## src/rtl/linked_list_fifo_v2.sv

```systemverilog
// linked_list_fifo_v2
// Several logical FIFOs share one data RAM. Each queue owns a sentinel tail
// node, so a queue is empty when beg == end. Unused nodes sit on a singly
// linked free list whose head is r_free_head; the value DEPTH (MSB set) is
// the null link, so the free list is exhausted when the head's MSB is set.
// After reset, the free list is rebuilt in hardware, one link per cycle.
//
// Ports
//   i_clk, i_rst             clock, synchronous active-high reset
//   i_push/i_push_fifo/i_d   push request, target queue, data
//   o_push_ready             push accepted when i_push && o_push_ready
//   i_pop/i_pop_fifo         pop request, source queue
//   o_pop_ready              source queue non-empty and init complete
//   o_q/o_q_valid/o_q_fifo   popped word, one cycle after the pop
//   o_empty_vec, o_count     per-queue empty flags and occupancies
//   o_free_count, o_full     unallocated entries, free list exhausted
//   o_almost_full            o_free_count < AF_THRESH
//   o_init_done              free-list build complete
//   o_overflow/o_underflow   sticky rejected push/pop after init
module linked_list_fifo_v2 #(
  parameter int WIDTH      = 8,
  parameter int DEPTH      = 32,
  parameter int FIFOS      = 8,
  parameter int AF_THRESH  = 2,
  parameter int LOG2_FIFOS = $clog2(FIFOS),
  parameter int LOG2_DEPTH = $clog2(DEPTH)
) (
  input  logic                             i_clk,
  input  logic                             i_rst,
  input  logic                             i_push,
  input  logic [LOG2_FIFOS-1:0]            i_push_fifo,
  input  logic [WIDTH-1:0]                 i_d,
  output logic                             o_push_ready,
  input  logic                             i_pop,
  input  logic [LOG2_FIFOS-1:0]            i_pop_fifo,
  output logic                             o_pop_ready,
  output logic [WIDTH-1:0]                 o_q,
  output logic                             o_q_valid,
  output logic [LOG2_FIFOS-1:0]            o_q_fifo,
  output logic [FIFOS-1:0]                 o_empty_vec,
  output logic [FIFOS*(LOG2_DEPTH+1)-1:0]  o_count,
  output logic [LOG2_DEPTH:0]              o_free_count,
  output logic                             o_full,
  output logic                             o_almost_full,
  output logic                             o_init_done,
  output logic                             o_overflow,
  output logic                             o_underflow
);

  localparam int LD = LOG2_DEPTH;
  localparam int CW = LOG2_DEPTH + 1;

  typedef enum logic {ST_INIT, ST_RUN} state_t;

  state_t            r_state;
  logic [LD-1:0]     r_walk;
  logic [WIDTH-1:0]  r_ram  [DEPTH];
  logic [CW-1:0]     r_link [DEPTH];
  logic [LD-1:0]     r_beg  [FIFOS];
  logic [LD-1:0]     r_end  [FIFOS];
  logic [CW-1:0]     r_cnt  [FIFOS];
  logic [CW-1:0]     r_free_head;
  logic [CW-1:0]     r_free_count;
  logic              r_init_done;
  logic              r_overflow;
  logic              r_underflow;
  logic [WIDTH-1:0]  r_q;
  logic              r_q_valid;
  logic [LOG2_FIFOS-1:0] r_q_fifo;

  logic              w_full;
  logic [FIFOS-1:0]  w_empty;
  logic              w_pop_acc;
  logic              w_push_acc;
  logic              w_same_q;
  logic [LD-1:0]     w_pop_node;

  always_comb begin
    w_empty = '0;
    o_count = '0;
    for (int i = 0; i < FIFOS; i++) begin
      w_empty[i] = (r_cnt[i] == '0);
      o_count[i*CW +: CW] = r_cnt[i];
    end
  end

  assign w_full       = r_free_head[LD];
  assign o_pop_ready  = r_init_done && !w_empty[i_pop_fifo];
  assign w_pop_acc    = i_pop && o_pop_ready;
  // A same-cycle pop frees a node that the push can take over, so a push
  // is still accepted while the free list is exhausted.
  assign o_push_ready = r_init_done && (!w_full || w_pop_acc);
  assign w_push_acc   = i_push && o_push_ready;
  assign w_same_q     = (i_push_fifo == i_pop_fifo);
  assign w_pop_node   = r_beg[i_pop_fifo];

  // Data and link storage: no reset, the INIT walk rebuilds every link.
  always_ff @(posedge i_clk) begin
    if (r_state == ST_INIT) begin
      r_link[r_walk] <= {1'b0, r_walk} + 1'b1;
    end else begin
      if (w_push_acc) begin
        r_ram[r_end[i_push_fifo]]  <= i_d;
        r_link[r_end[i_push_fifo]] <= w_pop_acc ? {1'b0, w_pop_node} : r_free_head;
      end else if (w_pop_acc) begin
        r_link[w_pop_node] <= r_free_head;
      end
    end
  end

  always_ff @(posedge i_clk) begin
    if (i_rst) begin
      r_state      <= ST_INIT;
      r_walk       <= '0;
      r_init_done  <= 1'b0;
      r_free_head  <= CW'(FIFOS);
      r_free_count <= CW'(DEPTH - FIFOS);
      r_overflow   <= 1'b0;
      r_underflow  <= 1'b0;
      r_q          <= '0;
      r_q_valid    <= 1'b0;
      r_q_fifo     <= '0;
      for (int i = 0; i < FIFOS; i++) begin
        r_beg[i] <= LD'(i);
        r_end[i] <= LD'(i);
        r_cnt[i] <= '0;
      end
    end else begin
      case (r_state)
        ST_INIT: begin
          r_walk <= r_walk + 1'b1;
          if (r_walk == LD'(DEPTH - 1)) begin
            r_state     <= ST_RUN;
            r_init_done <= 1'b1;
          end
        end
        ST_RUN: begin
          if (i_push && !o_push_ready) r_overflow  <= 1'b1;
          if (i_pop  && !o_pop_ready)  r_underflow <= 1'b1;

          r_q_valid <= w_pop_acc;
          if (w_pop_acc) begin
            r_q      <= r_ram[w_pop_node];
            r_q_fifo <= i_pop_fifo;
            r_beg[i_pop_fifo] <= r_link[w_pop_node][LD-1:0];
          end

          if (w_push_acc)
            r_end[i_push_fifo] <= w_pop_acc ? w_pop_node : r_free_head[LD-1:0];

          if (w_push_acc && !w_pop_acc) begin
            r_free_head  <= r_link[r_free_head[LD-1:0]];
            r_free_count <= r_free_count - 1'b1;
          end else if (w_pop_acc && !w_push_acc) begin
            r_free_head  <= {1'b0, w_pop_node};
            r_free_count <= r_free_count + 1'b1;
          end

          if (w_push_acc && !(w_pop_acc && w_same_q))
            r_cnt[i_push_fifo] <= r_cnt[i_push_fifo] + 1'b1;
          if (w_pop_acc && !(w_push_acc && w_same_q))
            r_cnt[i_pop_fifo] <= r_cnt[i_pop_fifo] - 1'b1;
        end
        default: r_state <= ST_INIT;
      endcase
    end
  end

  assign o_q           = r_q;
  assign o_q_valid     = r_q_valid;
  assign o_q_fifo      = r_q_fifo;
  assign o_empty_vec   = w_empty;
  assign o_free_count  = r_free_count;
  assign o_full        = w_full;
  assign o_almost_full = (r_free_count < CW'(AF_THRESH));
  assign o_init_done   = r_init_done;
  assign o_overflow    = r_overflow;
  assign o_underflow   = r_underflow;

endmodule
```

## config.mk

```make
export PLATFORM = ihp-sg13g2
export DESIGN_NAME = linked_list_fifo_v2
export DESIGN_NICKNAME = d
export VERILOG_FILES = /design/src/rtl/linked_list_fifo_v2.sv
export SDC_FILE = /design/constraint.sdc
export NUM_CORES = 1
export LEC_CHECK = 0
export CAP_MARGIN = 30
export CELL_PAD_IN_SITES_DETAIL_PLACEMENT = 1
export CELL_PAD_IN_SITES_GLOBAL_PLACEMENT = 1
export CORE_ASPECT_RATIO = 1.4
export CORE_MARGIN = 20
export CORE_UTILIZATION = 54
export CTS_CLUSTER_DIAMETER = 40
export CTS_CLUSTER_SIZE = 6
export DETAILED_ROUTE_END_ITERATION = 16
export DONT_BUFFER_PORTS = 1
export PLACE_DENSITY_LB_ADDON = 0.15
export SLEW_MARGIN = 10
export SYNTH_ARGS = -nofsm -noshare
export SYNTH_HDL_FRONTEND = slang
export SYNTH_SLANG_ARGS = --single-unit
```

## constraint.sdc

```tcl
create_clock -name i_clk -period 2.5 [get_ports i_clk]
set_clock_uncertainty 0.15 [all_clocks]
set_input_delay 0.125 -clock i_clk [delete_from_list [all_inputs] [get_ports i_clk]]
set_output_delay 0.125 -clock i_clk [all_outputs]
set_load 0.01 [all_outputs]
```

# Word-level counts from Yosys, hierarchy flattened
# Memory sizes are Yosys's and may differ from the RTL's. A register that Yosys moved wholly into a read port is not among the register bits.
# Index checks and enable logic that the tools add are counted.
# totals
regBits,25
inputBits,18
mem_bits_ro,0
mem_bits_rw,576
latch_bits,0
memories,5
# op_classes
n_mul,0
eq_ne,2
div,0
muxes,53
shift,0
n_lt_le_gt_ge,2
n_addsub,6
n_reduce_logical,41
n_bitwise,1
# memory_table
memory,words,width,rd,rd_clocked_by_memory_dff,wr,line,rtl
r_ram,32,8,1,1,1,57,logic [WIDTH-1:0] r_ram [DEPTH];
r_link,32,6,2,1,1,58,logic [CW-1:0] r_link [DEPTH];
r_cnt,8,6,10,0,8,61,logic [CW-1:0] r_cnt [FIFOS];
r_beg,8,5,1,0,8,59,logic [LD-1:0] r_beg [FIFOS];
r_end,8,5,1,0,8,60,logic [LD-1:0] r_end [FIFOS];
# ops
operator,n
6-bit two-way mux,9
6-bit logical NOT,8
5-bit two-way mux,7
1-bit two-way mux,32
6-bit OR reduction,4
6-bit by 1-bit adder with 6-bit output (second input constant),2
1-bit logical AND,12
3-bit two-way mux,4
6-bit by 1-bit subtractor with 6-bit output (second input constant),2
2-bit AND reduction,5
5-bit OR reduction,2
1-bit logical NOT,8
5-bit by 1-bit adder with 6-bit output (second input constant),1
6-bit by 2-bit less-than comparator with 1-bit output (second input constant),1
5-bit by 1-bit adder with 5-bit output (second input constant),1
5-bit equality test (second input constant),1
3-bit by 4-bit less-than comparator with 1-bit output (second input constant),1
1-bit binary-select mux with 3-bit select,1
3-bit equality test,1
2-bit nonzero test,1
1-bit logical OR,1
1-bit inverter,1

# Longest topological paths before layout
# Gate-level depths: netlist (run 1).
# logic_depth
ltp_word,18
mapped_depth,16

# Least setup slack after synthesis (run 1)
# OpenSTA, ideal clock, no wires.
# synth_timing
path_kind,reg2reg
startpoint,memory r_cnt[6][4] (netlist name)
endpoint,memory r_link[3][5] (netlist name)
synth_period_minus_slack_ps,2137
required_ps,2228
path_buffers,6
path_slack_ps,363
setup_time_ps,122
arrival_time_ps,1865
stages_incl_launch_ff,16
path_cell_list,dfrbpq_1 > or4_1 > or4_1 > a21o_1 > buf_4 > and4_1 > buf_4 > and2_1 > buf_8 > buf_8 > and2_1 > nor4_2 > buf_4 > and3_1 > buf_4 > mux2_1
# synth_lines
item,line
start: declaration,61
end: declaration,58

# Worst setup path in the final report (run 1)
# layout_timing
startpoint,memory r_end[0][2] (netlist name)
endpoint,memory r_ram[1][0]
# layout_via
elab_chain_cells,1
# layout_rtl
item,line
start: declaration,60
memory read 8 x 5 bit,-
end: declaration,57
# Every way passes these cells.

==> results of run 1 <==
## flip-flops by register name, summed over array words and instances (netlist names), 3 cells and up, named ones only
name	count
r_ram	256
o_q	8
r_free_head	6
o_free_count	6
r_end	40
r_beg	40
o_q_fifo	3
r_link	192
r_cnt	48
r_walk	5
## kinds of logic (layout without fill, tap and decap cells)
family	after synthesis	count (layout)
mux	735	735
buf+inv	419	780
flops	614	614
simple gates	554	554
compound gates	317	317
xor+xnor	26	26
other cells	1	614
## where the power goes
part	switching, mW	total, mW	internal [mW]
clock	4.07	14.6	10.5
combinational	0.711	1.44	0.725
sequential	0.104	13.6	13.5
total	4.88	29.6	24.7
## routing by layer
metal,share of wire [%],vias to the layer above,GRT usage [%]
Metal4,5.4,6,1.16
Metal1,-,11600,-
Metal5,0.012,-,0
Metal3,38,805,17.9
Metal2,56,12100,36.2
## worst reg2reg max path: stages (launching register included)
cell and delay (ns):
sg13g2_dfrbpq_1 0.18, sg13g2_mux2_1 0.13, sg13g2_a221oi_1 0.16, sg13g2_o21ai_1 0.11
sg13g2_buf_4 0.10, sg13g2_buf_1 0.10, sg13g2_inv_1 0.04, sg13g2_a22oi_1 0.09
sg13g2_buf_1 0.20, sg13g2_nor3_1 0.20, sg13g2_buf_2 0.23, sg13g2_mux2_1 0.21
sg13g2_dlygate4sd3_1 0.40
## worst max-delay path by stage
stage | cells past startpoint | slack (ns) | endpoint
after floorplan | 15 | 0.36 | r_link[3][5]
after global placement | 12 | -0.19 | r_link[20][3]
after detailed placement | 12 | -0.26 | r_link[21][3]
after CTS | 11 | 0.0001 | o_q[4]
after global routing | 14 | -0.04 | r_link[6][2]
final | 12 | 0.05 | r_ram[1][0]
## layout make-up
cell class                      instances  area (sq um)  area share [%]
Multi-Input combinational cell       1632         25500            34.4
Timing Repair Buffer                  490          5290            7.14
Tie cell                              614          4460            6.01
Sequential cell                       614         30100            40.6
Clock inverter                         38           259           0.350
Inverter                               69           386           0.521
Clock buffer                          183          8170            11.0
## through the flow
stage	TNS (ns)	cells	util, %	instance area [sq um]
4_1_cts	0	3580	67.3	73400
3_5_place_dp	-31.19	3272	58.2	63500
5_1_grt	-0.638	3640	67.9	74100
3_3_place_gp	-21.88	3272	58.2	63500
2_1_floorplan	0	3279	-	63900
6_report	0	3640	67.9	74100
## cell usage after synthesis, drive strengths merged
master / number / area [sq um]
a21o: 10 / 127
a21oi: 67 / 624
a221oi: 22 / 319
a22oi: 88 / 955
and2: 24 / 218
and3: 14 / 178
and4: 4 / 58.1
buf: 350 / 3690
dfrbpq: 614 / 30100
inv: 69 / 386
mux2: 558 / 10100
mux4: 177 / 6740
nand2: 136 / 998
nand2b: 29 / 263
nand3: 70 / 635
nand3b: 6 / 76.2
nand4: 8 / 87.1
nor2: 120 / 878
nor2b: 52 / 472
nor3: 30 / 279
nor4: 16 / 207
o21ai: 130 / 1180
or2: 19 / 172
or3: 9 / 114
or4: 17 / 247
tiehi: 1 / 7.26
xnor2: 17 / 247
xor2: 9 / 131
## what timing repair did
| action | in CTS | in global routing |
|---|---|---|
| resized for setup | 22 | 57 |
| pin swaps | 3 | 6 |
| setup buffers | 8 | 16 |
| setup endpoints to repair | 348 | 359 |
| hold buffers | 79 | 2 |
| endpoints found under the hold margin | 419 | 62 |
==> summary.txt, run 1 <==
Number of rows in the core area = 103
Run status = finished with violations
Kind of critical path = register to register
Antenna diodes = 0
Mean area per synthesized cell = 22.3 sq um
Total gr overflow = 0
Worst hold slack across all endpoints = 0.0404 ns
Clock tree sinks = 614
Endpoint arrival time on the critical path = 2.56 ns
Antenna-violating nets left = 0
Pre-CTS setup slack = -0.257 ns
Overall global routing resource usage = 13.3%
Layout cell share with drive strength beyond 1 = 11.2%
Post-route clock period utilization = 97.8%
Final Slew Violations = 0
Wire length after detailed routing = 147,000 microns
Final-report hold violation count = 0
Number of standard cells after synthesis = 2,666
Warnings from Yosys = 1
Critical Path, Cell by Cell = mux2_1 > a221oi_1 > o21ai_1 > buf_4 > buf_1 > inv_1 > a22oi_1 > buf_1 > nor3_1 > buf_2 > mux2_1 > dlygate4sd3_1
Tap cells = 0
Multiplexer fraction of the synthesized cell area = 28.4%
Number of placed I/O pins = 99
Clk root buf = sg13g2_buf_16
Clock Latency Late Sink = 0.39 ns
Slack of the worst reg-to-reg path = 0.05 ns
Wire length of the first global-routing pass = 211,000 microns
Initial antenna violation count = 0
TritonCTS clock tree = done
Clock buffers created by TritonCTS = 166
#FFs+latches synth = 614
Total of fill cells in the finished design = 5,902
Metal4 WL post-DR = 7890 microns
DR WL Metal3 = 56,100 microns
Peak fanout along the critical path = 8
Reg clk slew, reported paths = 0.02 ns
Launch point of the worst hold path = i_rst
Leading cell types in the layout, fill and taps excluded = 614 x sg13g2_dfrbpq_1, 614 x sg13g2_tiehi, 557 x sg13g2_mux2_1
Sequential fraction of the synthesis area = 50.6%
Maxcap violations = 0
Die Y-Extent = 433 microns
Basic-gate share of the synthesized area counting and, or, nand and nor cells = 8.21%
Total power after layout = 29.6 mW
Layout area overhead = 24.6%
Clock period minus worst slack = 2.45 ns
Path depth of the worst reg2reg path = 12
Area fraction in compound gates after synthesis = 5.39%
Failing checks = max-fanout violations
Number of cells traversed by the worst hold path = 4
Xor/xnor cell area share of the yosys netlist = 0.634%
Critical path capture point type = register
Worst Hold End = r_beg[6][2]
Tightest slew margin relative to the limit = 64.6%
Final worst-path setup slack = 0.0543 ns
RSZ-0062 raised after global routing = true
Crit path max-delay cell type = sg13g2_dlygate4sd3_1
Crit start category = register
Maximum clock rate = 409 MHz
Transition time at the pin with the least slew margin = 0.888 ns
Worst IR Drop VDD = 11.4 mV
Quantity of I/O buffers inserted on ports = 0
Buffers from clock root to sink, at most = 4
Final Net Count = 3,605
Average wire per standard cell = 40.4 microns
Overall die area = 0.139 sq mm
Number of vias after detailed routing = 24,500
Dominant combinational cell family by area after synthesis = multiplexers
Kind of cell adding the most delay to the critical path = buffers and inverters
WP buf/inv = 6
Final weighted congestion in routability-driven placement = 0.530
Setup violators final = 0
Violation count after the first detailed-routing iteration = 1,714
Hpwl dp = 98,100 microns
Synth cell types = 39
Effective utilization at floorplan = 54.5%
Crit path from = r_end[0][2]
CP required = 2.61 ns
Max-fanout violation count = 3
Htree depth = 5
Post-synthesis instance area = 0.0595 sq mm
Worst min path class = primary input to register
Launch instance of the worst register-to-register path = r_end[0][2]
LEAKAGE = 2420 nW
Number of global-route vias before repair = 25,000
Maximum number of pins on one net before global-route repair = 66
Horizontal die dimension = 321 microns
Length of the first detailed-routing pass in iterations = 5
End of the worst register-to-register path = r_ram[1][0]
Wire length the detailed router placed on Metal2 = 83,100 microns
Post-DR vias/cell = 6.73
Power density over the cells = 400 mW/mm^2
Worst stage delay on the critical path = 0.40 ns
Drt drc = 0
Core region area = 0.109 sq mm
(Power assumes the default switching activity.)
==> run 2, diff against run 1 <==
- CAP_MARGIN: 30 -> not set
- CORE_ASPECT_RATIO: 1.4 -> 1.2
==> summary.txt, run 2 (synthesized netlist as in run 1, its figures left out) <==
Run status = finished with violations
Failing checks = negative hold slack, max-fanout violations
Launch point of the worst hold path = i_rst
Reg clk slew, reported paths = 0.02 ns (about the same)
Maxcap violations = 0 (unchanged)
Final std cell area, no fill = 0.0740 sq mm (-0.14%)
Clock tree sinks = 614 (unchanged)
Kind of cell adding the most delay to the critical path = simple AND/OR/NAND/NOR gates
TritonCTS clock tree = done
Buffers from clock root to sink, at most = 4 (unchanged)
Final-report hold violation count = 7 (+7)
Antenna-violating nets left = 0 (unchanged)
Average wire per standard cell = 39.9 microns (-1.3%)
Kind of critical path = register to register
Horizontal die dimension = 343 microns (+7.0%)
Clock buffers created by TritonCTS = 168 (+1.2%)
Antenna diodes = 0 (unchanged)
Tightest slew margin relative to the limit = 76.3% (+12 points)
Peak fanout along the critical path = 8 (unchanged)
Worst stage delay on the critical path = 0.25 ns (-0.15 ns)
Fin Setup TNS = 0 ns (unchanged)
Transition time at the pin with the least slew margin = 0.593 ns (-0.295 ns)
Critical Path, Cell by Cell = or4_1 > or4_1 > a21oi_2 > nor3_2 > buf_8 > buf_4 > a21o_2 > a221oi_1 > buf_2 > nor4_2 > buf_2 > nand3_1 > buf_4 > mux2_1
Wire length after detailed routing = 144,000 microns (-1.9%)
Length of the first detailed-routing pass in iterations = 5 (unchanged)
Overall global routing resource usage = 12.8% (-0.52 points)
Clock Latency Late Sink = 0.40 ns (about the same)
Final weighted congestion in routability-driven placement = 0.516 (-2.5%)
Maximum clock rate = 401 MHz (-1.9%)
Number of rows in the core area = 95 (-7.8%)
Post-route clock period utilization = 99.7% (+1.9 points)
Number of placed I/O pins = 99 (unchanged)
Number of global-route vias before repair = 25,000 (-0.0080%)
Die Y-Extent = 404 microns (-6.7%)
Leading cell types in the layout, fill and taps excluded = 614 x sg13g2_dfrbpq_1, 614 x sg13g2_tiehi, 556 x sg13g2_mux2_1
Placed cell areas = 0.0632 sq mm (-0.41%)
Core region area = 0.109 sq mm (-0.50%)
Endpoint arrival time on the critical path = 2.62 ns (+0.06 ns)
Worst hold slack across all endpoints = -0.0710 ns (-0.111 ns)
Final Slew Violations = 0 (unchanged)
Power density over the cells = 401 mW/mm^2 (+0.26%)
Htree depth = 5 (unchanged)
Drt drc = 0 (unchanged)
Critical path capture point type = register
Number of flip-flops under the largest register name = 256 (unchanged)
Worst IR Drop VDD = 8.13 mV (-29%)
Crit start category = register
Crit path max-delay cell type = sg13g2_a221oi_1
Effective utilization at floorplan = 54.8% (+0.28 points)
FF+latch area = 0.0301 sq mm (unchanged)
LEAKAGE = 2400 nW (-0.80%)
Hpwl dp = 95,800 microns (-2.4%)
Initial antenna violation count = 0 (unchanged)
Quantity of I/O buffers inserted on ports = 0 (unchanged)
Crit path from = r_cnt[1][1]
WP buf/inv = 5 (-1)
Tap cells = 0 (unchanged)
Max-fanout violation count = 2 (-1)
Clock period minus worst slack = 2.49 ns (+0.0480 ns)
Clk root buf = sg13g2_buf_16
Overall die area = 0.138 sq mm (-0.19%)
Launch instance of the worst register-to-register path = r_cnt[1][1]
Share of the core filled with cells = 68.2% (+0.25 points)
CP required = 2.62 ns (about the same)
Footprint of the multi-input gates = 0.0255 sq mm (+0.24%)
Final Net Count = 3,576 (-0.80%)
Number of vias after detailed routing = 24,300 (-0.88%)
RSZ-0062 raised after global routing = true
Layout area overhead = 24.4%
Violation count after the first detailed-routing iteration = 1,741 (+1.6%)
Maximum number of pins on one net before global-route repair = 135 (+100%)
Total of fill cells in the finished design = 5,825 (-1.3%)
Worst min path class = primary input to register
Layout cell share with drive strength beyond 1 = 11.1% (-0.12 points)
Post-DR vias/cell = 6.71 (-0.19%)
Setup violators final = 0 (unchanged)
Wire length of the first global-routing pass = 205,000 microns (-3.2%)
Total gr overflow = 0 (unchanged)
run 2: changes by cell type in the layout (fill, tap and decap cells not counted), sizes merged:
cell / change
dlygate4sd3: +4
dlygate4sd2: -1
buf: -32
inv: +4
run 2: worst min-delay path, cell delays in order:
cell	delay (ns)
sg13g2_nor4_1	0.07
sg13g2_buf_1	0.08
sg13g2_a22oi_1	0.07
sg13g2_nand2_1	0.06
run 2: per-layer routing:
layer	GRT usage [%]	up-vias	wire, microns
Metal5	0.0592	-	330
Metal2	33.1	11900	79200
Metal4	0.432	21	6540
Metal1	-	11500	-
Metal3	19.0	818	58100
run 2: report_power, final:
part           internal (mW)  total (mW)  switching, mW
sequential              13.5        13.6          0.103
combinational          0.699        1.39          0.694
clock                   10.6        14.7           4.09
total                   24.8        29.7           4.88
run 2: cell type report:
type                            count  share of cell area, %
Sequential cell                   614                   40.6
Multi-Input combinational cell   1632                   34.5
Clock buffer                      185                   11.1
Timing Repair Buffer              459                   6.85
Tie cell                          614                   6.02
Inverter                           69                  0.522
Clock inverter                     42                  0.368
run 2: what timing repair did:
action                     in CTS  in global routing
hold endpoints to repair      422                 81
gates resized for setup        23                 78
pin swaps                       4                 14
hold buffers                   80                  6
setup endpoints to repair     323                416
setup buffers                   4                 13
run 2: per-stage QoR:
step	instances	power, mW	setup slack (ns)	hold slack, ns
floorplan	3279	14.7	0.363	0.124
global placement	3246	14.9	-0.0951	0.0816
detailed placement	3246	14.9	-0.143	0.0806
CTS	3557	29.5	0.00177	-0.368
global route	3615	30.2	-0.0887	-0.0225
finish	3615	29.7	0.00629	-0.0710
run 2: final timing paths:
| check | depth (start not counted) | slack (ns) | end |
|---|---|---|---|
| worst min register to register | 2 | 0.15 | r_end[0][2] |
| worst max-delay path | 14 | 0.006 | r_link[15][1] |
| worst max register to register | 14 | 0.006 | r_link[15][1] |
| worst min-delay path | 4 | -0.07 | r_cnt[4][0] |
